## config.mk

```make
export PLATFORM = asap7
export DESIGN_NAME = mem_arbiter
export DESIGN_NICKNAME = d
export VERILOG_FILES = /design/src/rtl/mem_arbiter.sv
export SDC_FILE = /design/constraint.sdc
export NUM_CORES = 1
export LEC_CHECK = 0
export BUFFER_PORTS_ARGS = -buffer_cell BUFx4_ASAP7_75t_R
export CAP_MARGIN = 20
export CELL_PAD_IN_SITES_DETAIL_PLACEMENT = 0
export CELL_PAD_IN_SITES_GLOBAL_PLACEMENT = 1
export CORE_AREA = 1 1 13.8 15.2
export CORNER = BC
export DETAILED_ROUTE_END_ITERATION = 10
export DIE_AREA = 0 0 14.8 16.2
export PLACE_DENSITY_LB_ADDON = 0.1
export SLEW_MARGIN = 20
export SYNTH_ARGS = -nofsm -noshare
export SYNTH_HDL_FRONTEND = slang
export SYNTH_SLANG_ARGS = --single-unit
```

## constraint.sdc

```tcl
# times in ps, capacitances in fF
create_clock -name clock -period 300 [get_ports clock]
set_input_delay 60 -clock clock [delete_from_list [all_inputs] [get_ports clock]]
set_output_delay 60 -clock clock [all_outputs]
set_load 1 [all_outputs]
```

## src/rtl/mem_arbiter.sv

```systemverilog
// mem_arbiter: arbitrates instruction-fetch and load/store requests onto one memory port, aborting a grant after TIMEOUT cycles.
// Optional macro MEM_ARBITER_ROUND_ROBIN_EN alternates simultaneous grants; when undefined, data requests always win.
module mem_arbiter #(
  parameter int unsigned TIMEOUT = 255
) (
  input  logic        clock,
  input  logic        reset,
  input  logic        fetch_address_enable,
  input  logic [31:0] fetch_address,
  output logic        fetch_data_valid,
  output logic [31:0] fetch_data,
  input  logic        data_address_enable,
  input  logic [31:0] data_address,
  input  logic        data_write,
  input  logic [31:0] data_write_data,
  output logic        data_data_valid,
  output logic [31:0] data_data,
  output logic        mem_address_enable,
  output logic [31:0] mem_address,
  output logic        mem_write,
  output logic [31:0] mem_write_data,
  input  logic        mem_data_valid,
  input  logic [31:0] mem_data,
  output logic        timeout_error
);

  localparam int unsigned CNT_W = 16;
  localparam logic [CNT_W-1:0] LAST_WAIT = CNT_W'(TIMEOUT - 1);

  typedef enum logic [1:0] {IDLE = 2'd0, FETCH = 2'd1, DATA = 2'd2} state_t;

  state_t           state;
  logic [CNT_W-1:0] wait_cnt;
  logic             dropped;
  logic             pick_fetch;
  logic             req_live;
  logic             done;
  logic             expire;
  logic             deliver;

`ifdef MEM_ARBITER_ROUND_ROBIN_EN
  logic last_data;
  assign pick_fetch = fetch_address_enable && (!data_address_enable || last_data);
`else
  assign pick_fetch = fetch_address_enable && !data_address_enable;
`endif

  // A response is only handed back if the granted requester kept asking for the whole grant.
  assign req_live = (state == FETCH) ? fetch_address_enable : data_address_enable;
  assign done     = (state != IDLE) && mem_data_valid;
  assign expire   = (state != IDLE) && !mem_data_valid && (wait_cnt == LAST_WAIT);
  assign deliver  = done && req_live && !dropped;

  assign mem_address_enable = (state != IDLE);
  assign timeout_error      = expire;
  assign fetch_data_valid   = deliver && (state == FETCH);
  assign data_data_valid    = deliver && (state == DATA);
  assign fetch_data         = fetch_data_valid ? mem_data : 32'd0;
  assign data_data          = data_data_valid ? mem_data : 32'd0;

  always_ff @(posedge clock) begin
    if (reset) begin
      state          <= IDLE;
      wait_cnt       <= '0;
      dropped        <= 1'b0;
      mem_address    <= '0;
      mem_write      <= 1'b0;
      mem_write_data <= '0;
`ifdef MEM_ARBITER_ROUND_ROBIN_EN
      last_data      <= 1'b1;
`endif
    end else begin
      case (state)
        IDLE: begin
          wait_cnt <= '0;
          dropped  <= 1'b0;
          if (pick_fetch) begin
            state          <= FETCH;
            mem_address    <= fetch_address;
            mem_write      <= 1'b0;
            mem_write_data <= '0;
`ifdef MEM_ARBITER_ROUND_ROBIN_EN
            last_data      <= 1'b0;
`endif
          end else if (data_address_enable) begin
            state          <= DATA;
            mem_address    <= data_address;
            mem_write      <= data_write;
            mem_write_data <= data_write_data;
`ifdef MEM_ARBITER_ROUND_ROBIN_EN
            last_data      <= 1'b1;
`endif
          end
        end
        default: begin
          if (done || expire) state <= IDLE;
          else wait_cnt <= wait_cnt + CNT_W'(1);
          if (!req_live) dropped <= 1'b1;
        end
      endcase
    end
  end

endmodule

```

==> Word level (Yosys, flattened, before mapping) <==
Index checks and enable logic that the tools add are counted.
{ "classes": {"reduce_logical": 19, "addsub": 1, "mux": 13, "eq_ne": 4} }
{ "op_table": {"columns": ["op", "count"], "rows": [
  ["2-to-1 mux 32 bit", 6],
  ["adder 16 x 1 -> 16 bit, second input constant", 1],
  ["equality test 16 x 8 -> 1 bit, second input constant", 1],
  ["logical AND 1 bit", 8],
  ["2-to-1 mux 2 bit", 4],
  ["nonzero test 2 bit", 3],
  ["AND reduction 2 bit", 2],
  ["zero test 1 bit", 3],
  ["2-to-1 mux 1 bit", 3],
  ["!= test 3 bit, second input constant", 1],
  ["equality test 2 x 1 -> 1 bit, second input constant", 1],
  ["equality test 2 bit, second input constant", 1],
  ["zero test 2 bit", 1],
  ["OR reduction 2 bit", 1],
  ["logical OR 1 bit", 1]
]} }
{ "totals": {"out_inout_bits": 133, "register_bits": 84} }

==> Logic depth before layout (Yosys ltp) <==
Gate-level depths: netlist of run 1.
{ "logic_depth": {"word_depth": 6, "mapped_depth": 7, "depth_no_buf": 5} }

==> Worst setup path before layout of run 1 <==
OpenSTA, ideal clock, no wires.
{ "synth_timing": {"path_kind": "input to output", "startpoint": "in data_address_enable", "endpoint": "out data_data[22]", "cell_stages": 4, "t_arrival_ps": 162.2, "slack_ps": 77.8, "t_required_ps": 240.0, "path_buffers": 2, "cell_sequence": "BUFx2 > AND5x1 > BUFx2 > AND2x2"} }
{ "synth_between": {"elab_chain_cells": 5} }
{ "synth_lines": {"columns": ["element", "line", "rtl"], "rows": [
  ["from (decl)", "12", "input logic data_address_enable,"],
  ["2-to-1 mux 1 bit", "49", "assign req_live = (state == FETCH) ? fetch_address_enable : data_address_enable;"],
  ["logical AND 1 bit (2 in series)", "52", "assign deliver = done && req_live && !dropped;"],
  ["logical AND 1 bit", "57", "assign data_data_valid = deliver && (state == DATA);"],
  ["net data_data_valid", "16", "output logic data_data_valid,"],
  ["2-to-1 mux 32 bit", "59", "assign data_data = data_data_valid ? mem_data : 32'd0;"],
  ["to (decl)", "17", "output logic [31:0] data_data,"]
]} }
The timed path passes the listed nets, and every way through them passes these cells.

==> Worst setup path after layout of run 1 <==
{ "layout_timing": {"startpoint": "reg state[1]", "endpoint": "out timeout_error"} }
{ "layout_between": {"elab_chain_cells": 3} }
{ "layout_lines": {"columns": ["element", "line", "rtl"], "rows": [
  ["from (decl)", "32", "state_t state;"],
  ["from (signal assigned)", "63", "state <= IDLE;"],
  ["from (signal assigned)", "78", "state <= FETCH;"],
  ["from (signal assigned)", "86", "state <= DATA;"],
  ["nonzero test 2 bit", "51", "assign expire = (state != IDLE) && !mem_data_valid && (wait_cnt == LAST_WAIT);"],
  ["logical AND 1 bit (2 in series)", "51", null],
  ["to (decl)", "24", "output logic timeout_error"]
]} }
No other way between the ends.

==> impl_results.md, run 1 <==
* DRT Pass-1 Iters at 4
* Num ports at about 270
* CTS max path bufs at 2
* RSZ-0062 raised after global routing: no
* Final nets at about 910
* CTS resizes at 0
* Fraction of layout cells with a size suffix above 1 at 0.575
* # diodes at 0
* Routed vias/inst at between 6 and 7
* Cts hold-fix bufs at 0
* Fin Setup TNS at 0 ps
* Placed cell area at around 90 um^2
* TritonCTS Buffers at 9
* Initial drt markers at 121
* Most common cell after layout, fill and taps aside: BUFx4
* Critical Path Max Stage Delay at 55 ps
* R2r worst-path depth at 5
* Initial Util at 0.362
* Die area at 240 um^2
* Most frequent cells in the layout: 275 x BUFx4, 103 x AND2x2, 83 x DFFHQNx1
* Mapped cell area at 64.8 um^2
* Max Cap Viol at 0
* Placer Congestion at roughly 0.57
* CP max FO at 36
* Post-CTS Setup Bufs at 0
* Rows at between 50 and 60
* GRT Total Usage at 0.0864
* Post-synth net total at between 600 and 700
* Worst Hold Launch: data_write_data[4]
* Clk sink count at 84
* PortBufs at 266
* Clock transition at path regs at 21 ps
* Pins Over Slew Limit at 0
* WHS Path Cells at 3
* Actual slew at the worst max-slew pin at roughly 94 ps
* TritonCTS clock tree: built
* Synth warnings at 1
* Reg-to-Reg Start: state[1]
* Worst relative slew slack at 0.705
* Hpwl dp at 1360 um
* Routed Wire Length at 1730 um
* Maximum VDD drop at roughly 0.0033 V
* Sequential share of power at 0.427
* R2R Path End: mem_address[23]
* Required @ worst endpoint at 240 ps
* Synth Flop Type: DFFHQNx1
* Crit-path cells: AND2x4, INVx5, AND5x2, AND2x2, BUFx4
* Area grow syn2layout at 45.9%
* WP data arrival at around 230 ps
* Final worst path period share at 0.956
* Startpoint type of the worst setup path: flop
* Async SR Flop Fraction at 0
* Sequential area share after synthesis at 0.378
* Combinational share of power at 0.259
* LEAKAGE at around 64 nW
* Routed vias at 5468
* Clock Power Share at 0.314
* Status: finished clean
* Sw Ratio at 0.246
* Grt ovf at 0
* Die width at 14.8 um
* Critical path class: flop to output port
* Root buf cell: BUFx4
* Clock skew at 2.96 ps
* Clock Latency Late Sink at between 40 and 50 ps
* Minimum clock period at 287 ps
* Synth Instances at approximately 540
* Reg2reg setup slack at about 90 ps
* Die height at 16.2 um
* Worst Hold End: mem_write_data[4]
* Seq cells post-synth at 84
* Pin count of the biggest net entering global routing at 66
* P_sw at 277 uW
* Htree depth at 3
* Syn avg cell area at 0.120 um^2
* Max Freq at 3490 MHz
* P_int at 848 uW
* First-pass GRT wire length at roughly 2700 um
* Vias in the first global route at 5423
* WL/cell at 1.95 um
* Final setup viols at 0
* Final Hold Vio Count at 0
* Crit end category: output port
* Core ar. at 179 um^2
* Min-Delay Path Class: primary input to flop
* P per Cell Area at 11900 nW/um^2
* CP max stage cell: DFFHQNx2
* Final Power at roughly 1.1 mW
* DRC at 0
* Unique masters post-synth at 33
* Fin area at 94.5 um^2
* Final Core Density at 0.528
* Post-detailed-route count of antenna-violating nets at 0
-- critical path: cells and delay by family (launching register included) --
| kind | cells | cell delay [ps] |
|---|---|---|
| flops | 1 | 55 |
| simple gates | 3 | 86 |
| buf+inv | 2 | 35 |
-- power groups by stage --
| stage | clock network [mW] | logic [mW] | registers [mW] |
|---|---|---|---|
| final | 0.353 | 0.292 | 0.480 |
| after global routing | 0.369 | 0.306 | 0.482 |
| after CTS | 0.357 | 0.294 | 0.480 |
| after detailed placement | 0 | 0.293 | 0.496 |
| after global placement | 0 | 0.293 | 0.496 |
| after floorplan | 0 | 0.165 | 0.494 |
-- final cells by class --
cell class | instances | area [um^2]
fill | 984 | 84.4
inverter | 75 | 3.35
sequential | 84 | 24.5
tap | 104 | 3.03
clock buffer | 16 | 2.41
timing repair buffer | 275 | 28.1
multi-input combinational | 335 | 33.1
-- cells by family after synthesis --
kind of cell              Yosys count  share of synthesized area
xor gates and xnor gates            2                    0.00495
buffers and inverters             122                      0.111
DFF                                84                      0.378
and+or+nand+nor                   198                      0.278
AOI/OAI and AO/OA                 135                      0.228
-- stage by stage --
stage	hold slack (ps)	cells	setup WS, ps
2_1_floorplan	40.1	541	77.8
3_3_place_gp	43.1	873	51.0
3_5_place_dp	43.7	873	47.9
4_1_cts	42.0	889	6.17
5_1_grt	40.2	889	3.14
6_report	42.5	889	13.3
-- metal layers --
metal / wire, um / vias up / track usage
M7: 0 / - / 0
M6: 0 / 0 / 0
M5: 94 / 0 / 0.0343
M4: 260 / 99 / 0.0551
M3: 736 / 340 / 0.158
M2: 639 / 2735 / 0.180
M1: - / 2294 / -
-- sequential cells by signal, indices dropped and copies added, names as in the netlist --
register,cells
mem_write_data,32
wait_cnt,16
mem_write,1
state,2
mem_address,32
dropped,1
-- synthesized netlist by cell type, types with 4 or more instances --
cell type    n  area, um^2
AO32x1      33        3.85
AND2x2     103        9.01
DFFHQNx1    84        24.5
AND3x1      38        3.32
OA21x2       4       0.408
NAND2x1     36        3.15
INVx1       73        3.19
OA211x2     39        4.55
AO21x1      41        3.59
OAI21x1     12        1.40
BUFx2       42        3.06
-- worst max path at each step --
stage	slack [ps]	cells after the start	start	endpoint
finish	13	5	state[1]	timeout_error
global route	3	5	state[1]	timeout_error
CTS	6	5	state[1]	timeout_error
detailed placement	48	5	mem_data_valid	data_data[21]
global placement	51	5	mem_data_valid	data_data[17]
floorplan	78	4	data_address_enable	data_data[22]
(Power assumes the default switching activity.)
==> run 2: changes to the inputs <==
- ABC_AREA: unset -> 1
- CORE_AREA: 1 1 13.8 15.2 -> 1 1 14.4 15.9
- DIE_AREA: 0 0 14.8 16.2 -> 0 0 15.4 16.9
==> impl_results.md, run 2 <==
* Status: finished clean
* Hpwl dp at 1540 um (+14%)
* Synth Flop Type: DFFHQNx1
* DRC at 0 (unchanged)
* Core ar. at 194 um^2 (+8.7%)
* WP data arrival at 233 ps (+7 ps)
* WHS Path Cells at 2 (-1)
* Placed cell area at 102 um^2 (+11%)
* Area grow syn2layout at 42.7%
* Synth Instances at 628 (+16%)
* Syn avg cell area at 0.120 um^2 (-0.13%)
* R2R Path End: mem_write_data[17]
* Vias in the first global route at 6100 (+12%)
* Worst relative slew slack at 0.477 (-0.228)
* Die width at 15.4 um (+4.1%)
* Fraction of layout cells with a size suffix above 1 at 0.561 (-0.0138)
* Fin area at 107 um^2 (+13%)
* Final Core Density at 0.551 (+0.0229)
* Num ports at 267 (unchanged)
* Most frequent cells in the layout: 258 x BUFx4, 118 x INVx1, 83 x DFFHQNx1
* Cts hold-fix bufs at 0 (unchanged)
* Clock transition at path regs at 20 ps (about the same)
* Largest area contributor in the netlist: DFFHQNx1
* Clock Power Share at 0.281 (-0.033)
* Most common cell after layout, fill and taps aside: BUFx4
* Final worst path period share at 0.978 (+0.0220)
* Reg-to-Reg Start: state[1]
* Worst Hold Launch: reset
* GRT Total Usage at 0.0916 (+0.00516)
* RSZ-0062 raised after global routing: yes
* Post-detailed-route count of antenna-violating nets at 0 (unchanged)
* Max Freq at 3410 MHz (-2.3%)
* Rows at 54 (+3.8%)
* Post-Place Worst Slack at 31.4 ps (-16.5 ps)
* P_int at 827 uW (-2.5%)
* Routed Wire Length at 1970 um (+14%)
* Maximum VDD drop at 0.00378 V (+15%)
* Clock skew at 3.72 ps (+0.756 ps)
* Final Worst Setup Slack at 6.72 ps (-6.61 ps)
* DRT Pass-1 Iters at 4 (unchanged)
* Sw Ratio at 0.284 (+0.0376)
* Die area at 260 um^2 (+8.6%)
* Root buf cell: BUFx4
* Sequential area share after synthesis at 0.326 (-0.0520)
* Synth warnings at 1 (unchanged)
* Final nets at 1019 (+11%)
* Crit end category: output port
* P_sw at 328 uW (+18%)
* Biggest regs: mem_address (32), mem_write_data (32), wait_cnt (16)
* Pins Over Slew Limit at 0 (unchanged)
* Actual slew at the worst max-slew pin at 167 ps (+72.9 ps)
* Post-synth net total at 762 (+13%)
* Unique masters post-synth at 25 (-24%)
* Routed vias at 6164 (+13%)
* # diodes at 0 (unchanged)
* Pin count of the biggest net entering global routing at 68 (+3.0%)
* WL/cell at 1.98 um (+1.6%)
* Min-Delay Path Class: primary input to flop
* Startpoint type of the worst setup path: flop
* Minimum clock period at 293 ps (+6.61 ps)
* PortBufs at 266 (unchanged)
* TritonCTS clock tree: built
* Worst Hold End: state[1]
* Seq cells post-synth at 84 (unchanged)
* Clk sink count at 84 (unchanged)
* Grt ovf at 0 (unchanged)
* Initial Util at 0.386 (+0.0241)
* Sequential share of power at 0.410 (-0.017)
* Required @ worst endpoint at 240 ps (about the same)
* LEAKAGE at 71.3 nW (+11%)
* Die height at 16.9 um (+4.3%)
* CP max FO at 22 (-39%)
* Combinational share of power at 0.310 (+0.051)
* Top post-synthesis cells by count: 119 x INVx1, 84 x DFFHQNx1, 67 x OA21x2, 61 x NOR2x2
* Fin Setup TNS at 0 ps (unchanged)
* Async SR Flop Fraction at 0 (unchanged)
* P per Cell Area at 10800 nW/um^2 (-9.5%)
* Placer Congestion at 0.556 (-2.0%)
* Htree depth at 3 (unchanged)
* Synth top area cells: DFFHQNx1 33%, NOR2x2 12%, OA21x2 9.1%, INVx1 6.9%, AO32x1 5.1%
* Fill cell count at 1047 (+6.4%)
* Synth top area share at 0.326 (-0.0520)
* Clock Latency Late Sink at 49 ps (about the same)
* Critical path class: flop to output port
* Final setup viols at 0 (unchanged)
* R2r worst-path depth at 7 (+2)
* CTS max path bufs at 2 (unchanged)
* First-pass GRT wire length at 3070 um (+14%)
* Max Cap Viol at 0 (unchanged)
* Final Hold Vio Count at 0 (unchanged)
* Routed vias/inst at 6.18 (+0.42%)
* Initial drt markers at 175 (+45%)
* Reg2reg setup slack at 56 ps (-36 ps)
* Count leader, synth: INVx1
* TritonCTS Buffers at 9 (unchanged)
* Mapped cell area at 75.1 um^2 (+16%)
[run 2: cell count changes in the layout (fill, tap and decap cells not counted), moves of 20 or more]
| cell | previous run | this run |
|---|---|---|
| OA211x2 | 39 | 0 |
| AOI21x1 | 2 | 23 |
| INVx1 | 73 | 118 |
| AND2x2 | 103 | 37 |
| NOR2x2 | 0 | 63 |
| OA21x2 | 4 | 67 |
| NOR2x1 | 0 | 20 |
[run 2: cells by family (layout without fill, tap and decap cells)]
family,after synthesis,count (layout),synth area share
buffers and inverters,170,432,0.134
flip-flops,84,84,0.326
XOR/XNOR,6,6,0.0128
AO/OA/AOI/OAI,166,166,0.231
AND/OR/NAND/NOR,202,202,0.296
[run 2: layout make-up]
cell class                      instances  area (um^2)  area share
Clock inverter                          4        0.642     0.00599
Inverter                              128         5.76      0.0537
Sequential cell                        84         24.5       0.229
Tap cell                              108         3.15      0.0294
Clock buffer                           12         1.71      0.0159
Timing Repair Buffer                  288         30.7       0.286
Multi-Input combinational cell        374         40.8       0.380
[run 2: layer usage]
metal / track usage / vias up / wire, um / part of all wire
M7: 0 / - / 0 / 0
M6: 0 / 0 / 0 / 0
M5: 0.0408 / 0 / 133 / 0.067
M4: 0.0449 / 148 / 198 / 0.10
M3: 0.173 / 376 / 907 / 0.46
M2: 0.191 / 3125 / 734 / 0.37
M1: - / 2515 / - / -
[run 2: repair_timing]
item,CTS,global route
setup buffers,2,4
gates cloned,0,2
endpoints found under the setup margin,66,64
pin swaps,0,2
resized for setup,8,40
[run 2: power by group through the flow]
stage	clock (mW)	combinational, mW	sequential, mW
4_1_cts	0.331	0.356	0.473
2_1_floorplan	0	0.213	0.490
6_report	0.324	0.357	0.473
3_3_place_gp	0	0.350	0.490
5_1_grt	0.343	0.374	0.475
3_5_place_dp	0	0.352	0.490
[run 2: worst max-delay path by stage]
stage	startpoint	endpoint	slack, ps
6_report	state[0]	data_data[14]	7
5_1_grt	state[0]	fetch_data[22]	-3
4_1_cts	state[0]	fetch_data[0]	-1
3_5_place_dp	state[0]	data_data[26]	31
3_3_place_gp	state[0]	data_data[28]	34
2_1_floorplan	state[0]	data_data[10]	63
[run 2: critical path, cell delays in order, from the launching register on]
cell and delay (ps):
DFFHQNx2 45, INVx2 9, NAND2x2 11, OA21x2 18, OA21x2 18, AND2x4 17
NAND2x2 10, BUFx16f 23, NOR2x2 9, BUFx4 18
[run 2: stage by stage]
| stage | power, mW | std cells | hold WS, ps |
|---|---|---|---|
| 6_report | 1.15 | 998 | 21.7 |
| 5_1_grt | 1.19 | 998 | 18.9 |
| 4_1_cts | 1.16 | 992 | 19.4 |
| 3_5_place_dp | 0.843 | 974 | 54.6 |
| 3_3_place_gp | 0.840 | 974 | 53.6 |
| 2_1_floorplan | 0.703 | 628 | 50.1 |
